[src/rtl/uart_autobaud_ctrl.sv]
// -----------------------------------------------------------------------------
// uart_autobaud_ctrl
//
// Purpose:
//   Configuration controller for the UART 16x baud clock generator. It times
//   the start bit of an incoming 0x55 sync character on clk and converts the
//   low-cycle count N into a 13-bit divisor (N/16 - 1) and a 3-bit
//   eighth-fraction (N[3:1]). The UART path is held off (o_uart_en low) while
//   a calibration is running.
//
// Optional feature (compile-time macro AUTOBAUD_AVERAGE_EN):
//   When defined, the second low pulse of 0x55 (bit1) is also timed. The two
//   widths are averaged, and a calibration whose pulse widths disagree by
//   more than a quarter of the first one is rejected with err = 11.
//   When undefined, only the start bit is measured and err = 11 never occurs.
//
// Ports:
//   clk                  in   system clock
//   aresetn              in   asynchronous active-low reset
//   i_start              in   single-cycle pulse, begins calibration
//   i_abort              in   single-cycle pulse, cancels calibration
//   i_rx                 in   raw serial input pin (asynchronous to clk)
//   o_baud_val[12:0]     out  divisor to the baud generator
//   o_baud_val_fraction  out  eighth-fraction to the baud generator
//   o_uart_en            out  high when the UART may use the baud outputs
//   o_busy               out  calibration in progress
//   o_locked             out  last calibration succeeded
//   o_err[1:0]           out  00 none, 01 too short, 10 overflow, 11 mismatch
// -----------------------------------------------------------------------------
module uart_autobaud_ctrl #(
    parameter int          CNT_W            = 17,
    parameter int          IDLE_CYCLES      = 64,
    parameter int          MIN_BIT_CLKS     = 32,
    parameter logic [12:0] DEFAULT_BAUD_VAL = 13'd26
) (
    input  logic        clk,
    input  logic        aresetn,
    input  logic        i_start,
    input  logic        i_abort,
    input  logic        i_rx,
    output logic [12:0] o_baud_val,
    output logic [2:0]  o_baud_val_fraction,
    output logic        o_uart_en,
    output logic        o_busy,
    output logic        o_locked,
    output logic [1:0]  o_err
);

    localparam logic [CNT_W-1:0] CNT_MAX  = '1;
    localparam logic [CNT_W-1:0] CNT_ONE  = CNT_W'(1);
    localparam logic [CNT_W-1:0] IDLE_TGT = CNT_W'(IDLE_CYCLES);
    localparam logic [CNT_W-1:0] MIN_BIT  = CNT_W'(MIN_BIT_CLKS);

    localparam logic [1:0] ERR_NONE     = 2'b00;
    localparam logic [1:0] ERR_SHORT    = 2'b01;
    localparam logic [1:0] ERR_OVF      = 2'b10;
    localparam logic [1:0] ERR_MISMATCH = 2'b11;

    typedef enum logic [2:0] {
        ST_IDLE,
        ST_WAIT_IDLE,
        ST_WAIT_START,
        ST_MEASURE,
        ST_VALIDATE
`ifdef AUTOBAUD_AVERAGE_EN
        ,
        ST_GAP,
        ST_MEASURE2
`endif
    } state_t;

    state_t           r_state;
    state_t           w_state_next;

    logic             r_rx_meta;
    logic             r_rx_s;

    logic [CNT_W-1:0] r_cnt;
    logic [CNT_W-1:0] w_cnt_next;
    logic [CNT_W-1:0] w_cnt_inc;

    logic [12:0]      r_baud_val;
    logic [12:0]      w_baud_val_next;
    logic [2:0]       r_frac;
    logic [2:0]       w_frac_next;
    logic             r_locked;
    logic             w_locked_next;
    logic [1:0]       r_err;
    logic [1:0]       w_err_next;

    // Measured bit time and the divisor derived from it
    logic [CNT_W-1:0] w_n;
    logic [CNT_W-5:0] w_n_quot;
    logic [12:0]      w_baud_calc;
    logic             w_mismatch;

    // -------------------------------------------------------------------------
    // Two-flop synchronizer; idles high so reset never looks like a start edge
    // -------------------------------------------------------------------------
    always_ff @(posedge clk or negedge aresetn) begin
        if (!aresetn) begin
            r_rx_meta <= 1'b1;
            r_rx_s    <= 1'b1;
        end else begin
            r_rx_meta <= i_rx;
            r_rx_s    <= r_rx_meta;
        end
    end

    // Saturating increment: the counter holds at all-ones instead of wrapping
    assign w_cnt_inc = (r_cnt == CNT_MAX) ? r_cnt : (r_cnt + CNT_ONE);

`ifdef AUTOBAUD_AVERAGE_EN
    logic [CNT_W-1:0] r_n1;
    logic [CNT_W-1:0] w_n1_next;
    logic [CNT_W:0]   w_sum;
    logic [CNT_W-1:0] w_diff;

    // In VALIDATE r_cnt holds the second pulse width N2
    assign w_sum      = {1'b0, r_n1} + {1'b0, r_cnt};
    assign w_n        = CNT_W'(w_sum >> 1);
    assign w_diff     = (r_n1 >= r_cnt) ? (r_n1 - r_cnt) : (r_cnt - r_n1);
    assign w_mismatch = (w_diff > (r_n1 >> 2));

    always_ff @(posedge clk or negedge aresetn) begin
        if (!aresetn) begin
            r_n1 <= '0;
        end else begin
            r_n1 <= w_n1_next;
        end
    end
`else
    assign w_n        = r_cnt;
    assign w_mismatch = 1'b0;
`endif

    // Divisor is N/16 - 1; N >= MIN_BIT_CLKS keeps it non-zero
    assign w_n_quot    = w_n[CNT_W-1:4];
    assign w_baud_calc = 13'(w_n_quot) - 13'd1;

    // -------------------------------------------------------------------------
    // State register
    // -------------------------------------------------------------------------
    always_ff @(posedge clk or negedge aresetn) begin
        if (!aresetn) begin
            r_state <= ST_IDLE;
        end else begin
            r_state <= w_state_next;
        end
    end

    // Datapath registers follow the next-state logic
    always_ff @(posedge clk or negedge aresetn) begin
        if (!aresetn) begin
            r_cnt      <= '0;
            r_baud_val <= DEFAULT_BAUD_VAL;
            r_frac     <= 3'd0;
            r_locked   <= 1'b0;
            r_err      <= ERR_NONE;
        end else begin
            r_cnt      <= w_cnt_next;
            r_baud_val <= w_baud_val_next;
            r_frac     <= w_frac_next;
            r_locked   <= w_locked_next;
            r_err      <= w_err_next;
        end
    end

    // -------------------------------------------------------------------------
    // Next-state and datapath update logic
    // -------------------------------------------------------------------------
    always_comb begin
        w_state_next    = r_state;
        w_cnt_next      = r_cnt;
        w_baud_val_next = r_baud_val;
        w_frac_next     = r_frac;
        w_locked_next   = r_locked;
        w_err_next      = r_err;
`ifdef AUTOBAUD_AVERAGE_EN
        w_n1_next       = r_n1;
`endif

        // Abort has priority over everything, including a pending commit
        if (i_abort && (r_state != ST_IDLE)) begin
            w_state_next  = ST_IDLE;
            w_locked_next = 1'b0;
        end else begin
            case (r_state)
                ST_IDLE: begin
                    if (i_start && !i_abort) begin
                        w_state_next  = ST_WAIT_IDLE;
                        w_cnt_next    = '0;
                        w_err_next    = ERR_NONE;
                        w_locked_next = 1'b0;
                    end
                end

                // Line must stay high for IDLE_CYCLES in a row before arming
                ST_WAIT_IDLE: begin
                    if (r_rx_s) begin
                        if (w_cnt_inc == IDLE_TGT) begin
                            w_state_next = ST_WAIT_START;
                            w_cnt_next   = '0;
                        end else begin
                            w_cnt_next = w_cnt_inc;
                        end
                    end else begin
                        w_cnt_next = '0;
                    end
                end

                // Every sample here was high, so a low sample is the falling edge
                ST_WAIT_START: begin
                    if (!r_rx_s) begin
                        w_state_next = ST_MEASURE;
                        w_cnt_next   = CNT_ONE;
                    end
                end

                ST_MEASURE: begin
                    if (r_rx_s) begin
`ifdef AUTOBAUD_AVERAGE_EN
                        w_n1_next    = r_cnt;
                        w_cnt_next   = CNT_ONE;
                        w_state_next = ST_GAP;
`else
                        w_state_next = ST_VALIDATE;
`endif
                    end else if (w_cnt_inc == CNT_MAX) begin
                        w_cnt_next   = w_cnt_inc;
                        w_err_next   = ERR_OVF;
                        w_state_next = ST_IDLE;
                    end else begin
                        w_cnt_next = w_cnt_inc;
                    end
                end

`ifdef AUTOBAUD_AVERAGE_EN
                // High bit0 between the two low pulses
                ST_GAP: begin
                    if (!r_rx_s) begin
                        w_cnt_next   = CNT_ONE;
                        w_state_next = ST_MEASURE2;
                    end else if (w_cnt_inc == CNT_MAX) begin
                        w_cnt_next   = w_cnt_inc;
                        w_err_next   = ERR_OVF;
                        w_state_next = ST_IDLE;
                    end else begin
                        w_cnt_next = w_cnt_inc;
                    end
                end

                ST_MEASURE2: begin
                    if (r_rx_s) begin
                        w_state_next = ST_VALIDATE;
                    end else if (w_cnt_inc == CNT_MAX) begin
                        w_cnt_next   = w_cnt_inc;
                        w_err_next   = ERR_OVF;
                        w_state_next = ST_IDLE;
                    end else begin
                        w_cnt_next = w_cnt_inc;
                    end
                end
`endif

                // Failures leave the previous divisor in place
                ST_VALIDATE: begin
                    w_state_next = ST_IDLE;
                    if (w_mismatch) begin
                        w_err_next = ERR_MISMATCH;
                    end else if (w_n < MIN_BIT) begin
                        w_err_next = ERR_SHORT;
                    end else begin
                        w_baud_val_next = w_baud_calc;
                        w_frac_next     = w_n[3:1];
                        w_locked_next   = 1'b1;
                    end
                end

                default: begin
                    w_state_next = ST_IDLE;
                end
            endcase
        end
    end

    // -------------------------------------------------------------------------
    // Outputs
    // -------------------------------------------------------------------------
    always_comb begin
        o_busy    = (r_state != ST_IDLE);
        o_uart_en = (r_state == ST_IDLE);
    end

    assign o_baud_val          = r_baud_val;
    assign o_baud_val_fraction = r_frac;
    assign o_locked            = r_locked;
    assign o_err               = r_err;

endmodule

[config.mk]
export PLATFORM = asap7
export DESIGN_NAME = uart_autobaud_ctrl
export DESIGN_NICKNAME = d
export VERILOG_FILES = /design/src/rtl/uart_autobaud_ctrl.sv
export SDC_FILE = /design/constraint.sdc
export NUM_CORES = 1
export LEC_CHECK = 0
export BUFFER_PORTS_ARGS = -buffer_cell BUFx3_ASAP7_75t_R
export CAP_MARGIN = 20
export CORE_UTILIZATION = 60
export CORNER = BC
export CTS_CLUSTER_DIAMETER = 40
export CTS_CLUSTER_SIZE = 16
export DETAILED_ROUTE_END_ITERATION = 8
export PLACE_DENSITY = 0.82
export SETUP_SLACK_MARGIN = 10.0
export SLEW_MARGIN = 20
export SYNTH_ARGS = -nofsm -noshare
export SYNTH_HDL_FRONTEND = slang
export SYNTH_SLANG_ARGS = --single-unit
[constraint.sdc]
# times in ps, capacitances in fF
create_clock -name clk -period 770 [get_ports clk]
set_clock_uncertainty 10 [all_clocks]
set_input_delay 38.5 -clock clk [delete_from_list [all_inputs] [get_ports clk]]
set_output_delay 38.5 -clock clk [all_outputs]
set_load 5 [all_outputs]
**Word level (Yosys, flattened, before mapping)**

Cells that the tools add are included.

- Register bits: 41
- Output and inout bits: 21
- Word-level logic and storage cells: 68

- Add/subtract/negate cells: 2
- $lt $le $gt $ge: 1
- Eq/ne operators: 18
- Muxes and demuxes: 24
- Bitwise operators: 2
- Reduce and logical (&&, ||, !) cells: 13

Operator list:

| operator | count |
|---|---|
| two-way mux 17 bit | 6 |
| case mux 17 bit (4 select lines) | 1 |
| == test 17 bit, second input constant | 2 |
| two-way mux 3 bit | 7 |
| adder 17 x 1 -> 17 bit, second input constant | 1 |
| == test 17 x 7 -> 1 bit, second input constant | 1 |
| < comparator 17 x 6 -> 1 bit, second input constant | 1 |
| subtractor 13 x 1 -> 13 bit, second input constant | 1 |
| != test 3 bit, second input constant | 4 |
| case mux 3 bit (4 select lines) | 1 |
| AND reduction 5 bit | 2 |
| nonzero test 3 bit | 3 |
| two-way mux 2 bit | 4 |
| != test 2 bit, second input constant | 4 |
| == test 3 x 2 -> 1 bit, second input constant | 2 |
| case mux 2 bit (3 select lines) | 1 |
| AND reduction 3 bit | 2 |
| AND reduction 6 bit | 1 |
| != test 4 bit, second input constant | 1 |
| nonzero test 4 bit | 1 |
| == test 3 x 1 -> 1 bit, second input constant | 1 |
| == test 3 bit, second input constant | 1 |
| logical NOT 3 bit | 1 |
| two-way mux 1 bit | 3 |
| 6 further kinds | 8 |

**Logic depth before layout (Yosys ltp)**

Gate-level depths: netlist of the first run.

- Depth in word-level cells: 7
- Depth in mapped cells: 11
- Mapped depth without buffers: 8

**Worst setup path after synthesis of the first run**

No wires, ideal clock.

- Path kind: register to register
- From: register r_cnt[3]
- To: register r_state[1]
- Library setup time: 14.6 ps
- Data arrival time: 258.3 ps
- Required time: 745.4 ps
- Slack: 487.1 ps
- Stages on the path, launching flop included: 11
- Cell sequence: DFFASRHQNx1 > BUFx6f > OR4x1 > OR3x1 > BUFx6f > NOR2x2 > OA211x2 > AND5x2 > OA21x2 > AND5x1 > AO21x2

- Longest elaborated chain between the ends: 5

RTL lines:

| item | RTL line | text |
|---|---|---|
| start, declared | 78 | `logic [CNT_W-1:0] r_cnt;` |
| start signal, assigned | 161 | `r_cnt <= w_cnt_next;` |
| adder 17 x 1 -> 17 bit / == test 17 bit (equally long branches) | 111 | `assign w_cnt_inc = (r_cnt == CNT_MAX) ? r_cnt : (r_cnt + CNT_ONE);` |
| two-way mux 17 bit (*) | 111 |  |
| == test 17 bit / == test 17 x 7 -> 1 bit (equally long branches) | 229, 201 |  |
| != test 4 bit (no source line) / != test 3 bit (equally long branches) | n/a |  |
| AND reduction 5 bit (no source line) (*) | n/a |  |
| end signal, assigned | 148 | `r_state <= w_state_next;` |
| end, declared | 72 | `state_t r_state;` |

Mark *: on every way between the ends. The rest lies on a longest branch, timed or not.
A chain may end at the register's enable or synchronous reset.

**Final worst setup path of the first run**

- From: register r_cnt[5]
- To: register r_state[1]

Same word-level chain as after synthesis.

==> results.yml, run 1 <==
status:
  status: "finished, final reports clean"
power_and_ir_drop:
  powerDensity_mw_per_mm2: 5907
  ir_drop_v: 0.001719
  p_leak_uw: 0.02497
floorplan:
  num_rows: 30
  fp.dieW_um: 10.26
  start_util_pct: 61.51
  die_y_um: 10.26
  core_sq_um: 66.48
  num_io_pins: 26
  fp.dieArea_sq_um: 105.2
cells_and_area:
  area_growth_pct: 10.52
  layout-drive-gt1-share_pct: 31.65
  seq_area_sq_um: 15.54
  finalNetCount: 361
  postLayoutCellArea_sq_um: 45.20
  multi_input_area_sq_um: 21.14
  fill_cells: 359
  diodes: 0
placement:
  dpl.hpwl_um: 531.2
  gp_congestion: 0.5582
  port_buffers: 25
  dpl_cell_area_sq_um: 44.03
grt:
  track_usage_pct: 9.000
  grt_pass1_vias: 2585
  grt_max_degree: 42
  grt_pass1_wl_um: 1202
  overflow: 0
synth:
  synth_common_cells: "DFFASRHQNx1, INVx1, AO21x1, OA21x2, AND2x2"
  async_flop_share_pct: 100.0
  ys_top_cells_by_area: "DFFASRHQNx1, AO21x1, OA21x2"
  yosysMostFrequentCell: "DFFASRHQNx1"
  synth_top_area_share_pct: 38.00
  ys.flop_type: "DFFASRHQNx1"
  synthDistinctLibCells: 40
  yosysSeqAreaShare_pct: 38.00
  synth.largest_area_cell: "DFFASRHQNx1"
  synth_area_per_cell_sq_um: 0.1328
  syn-instance-count: 308
  syn-cell-area_sq_um: 40.90
  ys_ff_latch: 41
  yosys_warnings: 1
timing:
  period_share_pct: 41.42
  worst_pin_slew_ps: 98.13
  hold_violations: 0
  rsz0062_at_grt: "false"
  slew_headroom_pct: 69.33
  fmax_mhz: 3136
  finalSetupViolCount: 0
  finalMaxSlewViolations: 0
  fin_crit_ps: 318.9
  fin_tns_setup_ps: 0
routing:
  drc: 0
  vias: 2934
  dr_wl_m3_um: 359
  m2_length_um: 275
  dr.pass1.iters: 4
  drt-vias-per-instance: 7.036
  routed_wl_um: 729
  drtIter0Drc: 59
  ant_nets: 0
  dr_wl_m4_um: 77
  routedWlPerCell_um: 1.748
cts:
  cts_inserted_buffers: 5
  clk_pin_slew_ps: 28
  clock_sinks: 41
  cts_buffer_depth: 2
  post-cts-setup-buffers: 0
  clk_latency_ps: 40
  htreeDepth: 2
  cts-root-buf: "BUFx2"
  cts_tree: "built"
worst_setup_path:
  cpMaxStageDelayCell: "DFFASRHQNx1"
  max_stage_delay_ps: 70
  start_kind: "flop"
  rr_endpoint: "r_state[1]$_DFFE_PN0P_"
  endpoint_kind: "flop"
  ff2ff_path_depth: 8
  path_class: "flop to flop"
  r2r_slack_ps: 451
  cp_cell_sequence: "OR4x1 -> OR3x1 -> NOR2x2 -> OA211x2 -> AND5x2 -> OA21x2 -> AND5x1 -> AO21x2"
  worstPathMaxFanout: 12
  crit_path_end: "r_state[1]$_DFFE_PN0P_"
  cp_data_arrival_time_ps: 336
  cp.required_ps: 787
  r2r_start: "r_cnt[5]$_DFFE_PN0P_"
  startpoint: "r_cnt[5]$_DFFE_PN0P_"
run:
  drv_cap: 0
worst_hold_path:
  hp-class: "input port to flop"
cell type report:
cell class              count  area share, %
clock buffers               8          2.097
inverters                  37          3.581
multi-input cells         202          46.77
flip-flops and latches     41          34.39
well taps                  60          3.871
tie cells                  41          3.968
repair buffers             28          5.323
placed cells by master (no fill, tap or decap), types with 2 or more instances in the layout:
master	n
OA21x2	27
OAI21x1	14
OR3x1	15
AOI21x1	5
OR4x1	9
BUFx3	25
NAND2x1	12
BUFx2	8
OA211x2	4
XNOR2x2	12
DFFASRHQNx1	41
AND5x1	2
OR5x1	3
INVx1	37
AND2x2	17
NOR2x1	5
OR2x2	7
OAI22x1	2
AO21x1	32
AOI22x1	2
BUFx8	2
AND3x1	12
AND4x1	7
TIEHIx1	41
worst max-delay path: cells and delay by family (launching register included):
kind	cells	cell delay, ps
compound gates	3	63
simple gates	5	161
flops	1	70
how the worst min path moves through the flow:
stage                         from                   endpoint  slack [ps]  cells past startpoint
2_1_floorplan              aresetn  o_baud_val[1]$_DFFE_PN1P_           3                      0
3_3_place_gp   r_rx_meta$_DFF_PN1_           r_rx_s$_DFF_PN1_          22                      1
3_5_place_dp   r_rx_meta$_DFF_PN1_           r_rx_s$_DFF_PN1_          22                      1
4_1_cts                       i_rx        r_rx_meta$_DFF_PN1_           8                      3
5_1_grt                       i_rx        r_rx_meta$_DFF_PN1_           6                      3
6_report                      i_rx        r_rx_meta$_DFF_PN1_           7                      3
report_power, final:
group          leakage, uW  total [uW]  switching [uW]  internal [uW]
registers          0.00425        82.5            12.4           70.1
clock network     0.000750        55.5            26.3           29.2
logic               0.0200         129            74.2           54.7
per-layer routing:
metal  GRT usage, %  share of wire (%)  vias to the layer above
M5            2.154                2.3                        0
M4            2.389                 11                       21
M6                0                  0                        0
M2            21.97                 38                     1605
M1                -                  -                     1105
M3            17.54                 49                      203
M7                0                  0                        -
registers in the layout, summed over array words and instances, names as in the netlist:
signal	flops
r_rx_s	1
o_locked	1
o_baud_val	13
r_state	3
r_rx_meta	1
r_cnt	17
o_baud_val_fraction	3
o_err	2
metrics by stage:
stage                     cells  setup slack, ps  util (%)  power (uW)  hold WS (ps)
final                       417            451.1     67.98       267.0         7.056
after global routing        417            444.8     67.98       274.9         5.911
after CTS                   417            454.5     67.98       266.4         7.783
after detailed placement    406            459.0     66.23       212.2         22.17
after global placement      406            463.7     66.23       211.2         22.19
after floorplan             348            487.1         -       192.9         2.708
cells by family (layout without fill, tap and decap cells):
family	after synthesis	count (layout)	share of synthesized area (%)
AND/OR/NAND/NOR	96	96	22.53
AO/OA/AOI/OAI	92	92	23.64
buffers and inverters	64	73	10.20
flip-flops	41	41	38.00
XOR/XNOR	14	14	5.526
other	1	41	0.1070
what timing repair did:
action                                 CTS  global route
gates resized for setup                  0             0
hold buffers                             3             0
endpoints found under the hold margin    8             0
Power figures use the tool's default switching activity.
==> run 2: changes to the inputs <==
Settings changed: ABC_AREA set to 1, CORE_UTILIZATION 60 to 55, PLACE_DENSITY 0.82 to 0.79.
Clock period 770 ps to 290 ps, I/O delays scaled along.
==> results.yml, run 2 <==
cells_and_area:
  layout_commonest_cell: "BUFx3"
  mostFrequentLayoutCells: "BUFx3, INVx1, NOR2x1"
  fill_cells: 395
  finalNetCount: 453
  largest_register: "r_cnt"
  largest_reg_flops: 17
  area_growth_pct: 23.56
  layout-drive-gt1-share_pct: 31.40
  final_util_pct: 70.35
  diodes: 0
power_and_ir_drop:
  p_clk_share_pct: 17.3
  powerDensity_mw_per_mm2: 12690
  power_frac_comb_pct: 52.0
  switching_share_pct: 46.37
  ir_drop_v: 0.004513
  power.internal_uw: 366.3
  switchingPower_uw: 316.7
  seq_power_share_pct: 30.7
  p_leak_uw: 0.03249
grt:
  grt_max_degree: 39
  grt_pass1_wl_um: 1334
  grt_pass1_vias: 2846
  track_usage_pct: 8.453
  overflow: 0
synth:
  syn-cell-area_sq_um: 43.57
  ys.flop_type: "DFFASRHQNx1"
  yosysSeqAreaShare_pct: 35.68
  synth.largest_area_cell: "DFFASRHQNx1"
  synth_top_area_share_pct: 35.68
  async_flop_share_pct: 100.0
  yosysMostFrequentCell: "INVx1"
  synth_common_cells: "INVx1, NOR2x1, DFFASRHQNx1, AO21x1, NAND2x1"
  synth_area_per_cell_sq_um: 0.1300
  synthDistinctLibCells: 33
  ys_top_cells_by_area: "DFFASRHQNx1, NOR2x1, INVx1"
  syn-instance-count: 335
  yosys_warnings: 1
  ys_ff_latch: 41
timing:
  worst_pin_slew_ps: 131.5
  rsz0062_at_grt: "true"
  fin_crit_ps: 279.8
  fin_tns_setup_ps: 0
  period_share_pct: 96.48
  fmax_mhz: 3574
  finalSetupViolCount: 0
  finalMaxSlewViolations: 0
  hold_violations: 0
  slew_headroom_pct: 58.91
floorplan:
  start_util_pct: 56.94
  core_sq_um: 76.52
  die_y_um: 10.90
  num_io_pins: 26
  num_rows: 32
  fp.dieW_um: 10.90
  fp.dieArea_sq_um: 118.8
placement:
  dpl.hpwl_um: 608.3
  port_buffers: 25
  gp_congestion: 0.5743
run:
  drv_cap: 0
worst_setup_path:
  cpMaxStageDelayCell: "DFFASRHQNx1"
  cp.required_ps: 308
  max_stage_delay_ps: 57
  r2r_slack_ps: 10
  endpoint_kind: "flop"
  rr_endpoint: "r_state[0]$_DFFE_PN0P_"
  cp_cell_sequence: "NOR2x2 -> NAND2x2 -> NOR2x2 -> NAND2x2 -> BUFx6f -> OAI21x1 -> NAND2x1 -> NOR2x1 -> NAND3x1 -> OAI21x1 -> NAND2x2 -> AND2x4 -> OAI21x1 -> NAND2x2"
  cp_data_arrival_time_ps: 298
  cp_common_cell: "NAND2x2"
  path_class: "flop to flop"
  start_kind: "flop"
  worstPathMaxFanout: 4
  r2r_start: "r_cnt[1]$_DFFE_PN0P_"
  ff2ff_path_depth: 14
routing:
  drt-vias-per-instance: 6.222
  dr.pass1.iters: 4
  routedWlPerCell_um: 1.598
  drc: 0
  drtIter0Drc: 82
  routed_wl_um: 820
  ant_nets: 0
  vias: 3192
cts:
  clk_pin_slew_ps: 29
  cts_tree: "built"
  clk_latency_ps: 41
  clock_sinks: 41
  cts_buffer_depth: 2
  htreeDepth: 2
  cts-root-buf: "BUFx2"
  cts_inserted_buffers: 5
status:
  status: "finished, final reports clean"
worst_hold_path:
  hp-class: "input port to asynchronous set/reset pin"
==> run 2: cells by family (layout without fill, tap and decap cells) <==
| logic type | count (synthesis) | count (layout) | share of synthesized area [%] |
|---|---|---|---|
| and+or+nand+nor | 132 | 132 | 30.76 |
| AOI/OAI and AO/OA | 77 | 77 | 19.58 |
| buffers and inverters | 69 | 143 | 8.367 |
| DFF | 41 | 41 | 35.68 |
| xor gates and xnor gates | 15 | 15 | 5.522 |
| other | 1 | 41 | 0.1004 |
==> run 2: through the flow <==
step	power, uW	area (sq um)	cells	hold WS, ps	setup WS [ps]
5_1_grt	706.0	53.83	513	2.522	2.292
3_3_place_gp	550.5	50.40	476	4.708	10.01
2_1_floorplan	492.6	45.31	375	-21.29	5.861
4_1_cts	673.6	52.62	502	2.245	9.662
6_report	683.0	53.83	513	2.313	10.21
3_5_place_dp	552.0	50.40	476	4.808	5.257
==> run 2: timing repair <==
item | 4_1_cts | 5_1_grt
setup buffers | 6 | 11
endpoints found under the setup margin | 3 | 5
pin swaps | 2 | 24
hold buffers | 12 | 0
hold endpoints to repair | 46 | 0
resized for setup | 1 | 4
==> run 2: worst max path at each step <==
| stage | startpoint | to | depth (start not counted) |
|---|---|---|---|
| after floorplan | r_cnt[5]$_DFFE_PN0P_ | r_state[1]$_DFFE_PN0P_ | 13 |
| after global placement | r_cnt[1]$_DFFE_PN0P_ | r_state[1]$_DFFE_PN0P_ | 13 |
| after CTS | r_cnt[1]$_DFFE_PN0P_ | o_err[0]$_DFFE_PN0P_ | 12 |
| after detailed placement | r_cnt[1]$_DFFE_PN0P_ | r_state[1]$_DFFE_PN0P_ | 13 |
| after global routing | r_cnt[3]$_DFFE_PN0P_ | r_state[0]$_DFFE_PN0P_ | 14 |
| final | r_cnt[1]$_DFFE_PN0P_ | r_state[0]$_DFFE_PN0P_ | 14 |
==> run 2: layout make-up <==
| cell class | instances | area [sq um] | share of cell area, % |
|---|---|---|---|
| inverter | 57 | 2.537 | 4.713 |
| sequential | 41 | 15.54 | 28.87 |
| clock buffer | 6 | 0.5395 | 1.002 |
| timing repair buffer | 78 | 6.882 | 12.78 |
| multi-input combinational | 224 | 24.51 | 45.53 |
| tap | 64 | 1.866 | 3.467 |
| clock inverter | 2 | 0.1604 | 0.2979 |
| tie | 41 | 1.793 | 3.332 |
==> run 2: critical path, delay by kind of cell, from the launching register on <==
kind,cells,cell delay [ps]
flops,1,57
simple gates,10,146
compound gates,3,36
buf+inv,1,16
==> run 2: power by group through the flow <==
| stage | clock (uW) | sequential [uW] | combinational [uW] |
|---|---|---|---|
| final | 118 | 209 | 355 |
| after CTS | 120 | 209 | 345 |
| after global placement | 0 | 213 | 337 |
| after detailed placement | 0 | 214 | 338 |
| after floorplan | 0 | 208 | 285 |
| after global routing | 125 | 211 | 370 |
==> run 2: metal layers <==
| metal | GRT usage (%) | wire [um] | vias to the layer above |
|---|---|---|---|
| M7 | 0 | 0 | - |
| M6 | 0 | 0 | 0 |
| M5 | 1.215 | 10 | 0 |
| M4 | 1.839 | 79 | 16 |
| M3 | 16.92 | 414 | 167 |
| M2 | 21.03 | 316 | 1756 |
| M1 | - | - | 1253 |
==> run 3: changes to the inputs <==
Settings changed: REMOVE_ABC_BUFFERS set to 1.
==> results.yml, run 3 (synthesis gave the netlist of run 2 again) <==
floorplan:
  core_sq_um: 76.52
  num_io_pins: 26
  fp.dieArea_sq_um: 118.8
  fp.dieW_um: 10.90
  num_rows: 32
  die_y_um: 10.90
  start_util_pct: 56.94
cts:
  cts_inserted_buffers: 5
  cts_tree: "built"
  clk_pin_slew_ps: 29
  cts_buffer_depth: 2
  cts-root-buf: "BUFx2"
  clock_sinks: 41
  htreeDepth: 2
  clk_latency_ps: 41
routing:
  drt-vias-per-instance: 6.196
  drtIter0Drc: 68
  dr.pass1.iters: 2
  ant_nets: 0
  vias: 3154
  drc: 0
  routed_wl_um: 827
  routedWlPerCell_um: 1.625
placement:
  dpl.hpwl_um: 636.8
  dpl_cell_area_sq_um: 50.32
  placed_cells: 475
  port_buffers: 25
  gp_congestion: 0.5656
timing:
  fmax_mhz: 3508
  finalMaxSlewViolations: 0
  rsz0062_at_grt: "true"
  finalSetupViolCount: 0
  hold_violations: 0
  period_share_pct: 98.30
  slew_headroom_pct: 59.72
  worst_pin_slew_ps: 128.9
  fin_crit_ps: 285.1
worst_setup_path:
  worstPathMaxFanout: 6
  cp_common_cell: "NOR2x1"
  worst-path-buf-inv: 1
  max_stage_delay_ps: 57
  start_kind: "flop"
  endpoint_kind: "flop"
  cp_data_arrival_time_ps: 302
  cpMaxStageDelayCell: "DFFASRHQNx1"
  cp_top_family: "simple AND/OR/NAND/NOR gates"
  path_class: "flop to flop"
  cp.required_ps: 307
  cp_cell_sequence: "NOR2x1 -> NAND2x1 -> NOR2x2 -> BUFx3 -> AOI21x1 -> NOR2x1 -> NOR2x1 -> NOR2x1 -> NAND3x1 -> OAI21x1 -> NAND2x2 -> AND2x4 -> OAI21x1 -> NAND2x2"
grt:
  track_usage_pct: 8.967
  grt_pass1_wl_um: 1392
  grt_max_degree: 38
  grt_pass1_vias: 2949
  overflow: 0
power_and_ir_drop:
  powerDensity_mw_per_mm2: 12740
  p_leak_uw: 0.03201
  power.total_uw: 679.9
  ir_drop_v: 0.003988
cells_and_area:
  final_util_pct: 69.76
  layout-drive-gt1-share_pct: 30.56
  postLayoutCellArea_sq_um: 53.38
  diodes: 0
  area_growth_pct: 22.52
  largest_register: "r_cnt"
  finalNonFillerCells: 509
  mostFrequentLayoutCells: "BUFx3, INVx1, NOR2x1"
  largest_reg_flops: 17
  layout_commonest_cell: "BUFx3"
  finalNetCount: 450
worst_hold_path:
  hp-class: "input port to flop"
run:
  drv_cap: 0
status:
  status: "finished, final reports clean"
## run 3: worst reg2reg max path, stage delays in order, from the launching register on
cell and delay (ps):
DFFASRHQNx1 57, NOR2x1 17, NAND2x1 19, NOR2x2 18, BUFx3 20, AOI21x1 10, NOR2x1 13, NOR2x1 15
NOR2x1 14, NAND3x1 13, OAI21x1 15, NAND2x2 15, AND2x4 16, OAI21x1 10, NAND2x2 11
## run 3: through the flow
step	hold WS, ps	setup WS [ps]	TNS [ps]
floorplan	-21.29	-27.35	-94.26
global placement	4.726	3.189	0
detailed placement	4.873	-1.253	-2.001
CTS	0.08152	8.179	0
global route	0.8952	-4.015	-9.767
finish	0.2208	4.917	0
## run 3: path summary, 6_finish.rpt
path,to,from,cells past startpoint,slack [ps]
hold reg to reg,r_rx_s$_DFF_PN1_,r_rx_meta$_DFF_PN1_,1,23
hold / removal,o_locked$_DFFE_PN0P_,i_abort,4,0.2
setup / recovery,r_state[0]$_DFFE_PN0P_,r_cnt[1]$_DFFE_PN0P_,14,5
setup reg to reg,r_state[0]$_DFFE_PN0P_,r_cnt[1]$_DFFE_PN0P_,14,5
min in group asynchronous,r_rx_s$_DFF_PN1_,aresetn,5,5
max in group asynchronous,r_rx_meta$_DFF_PN1_,aresetn,5,196
## run 3: what timing repair did
| action | in CTS | in global routing |
|---|---|---|
| setup buffers | 13 | 3 |
| hold buffers | 11 | 0 |
| resized for setup | 2 | 1 |
| hold endpoints to repair | 45 | 0 |
| pin swaps | 9 | 4 |
| cloned | 0 | 0 |
| setup endpoints to repair | 5 | 15 |
## run 3: power breakdown
group          leakage, uW  total [uW]  internal [uW]  switching [uW]
Clock             0.000495         119           48.7            70.5
Combinational       0.0270         354            139             215
Sequential         0.00450         207            183            23.5
Total               0.0320         680            371             309
## run 3: per-layer routing
metal  routed length (um)  track usage [%]
M6                      0                0
M2                    319            21.54
M4                     67            1.505
M3                    422            18.31
M5                     17            2.188
M7                      0                0
## run 3: area by class of cell
cell class,count,area (sq um)
tap,64,1.866
clock inverter,1,0.07290
clock buffer,6,0.5978
inverter,57,2.537
sequential,41,15.54
tie,41,1.793
fill,414,23.14
multi-input combinational,224,24.45
timing repair buffer,75,6.517
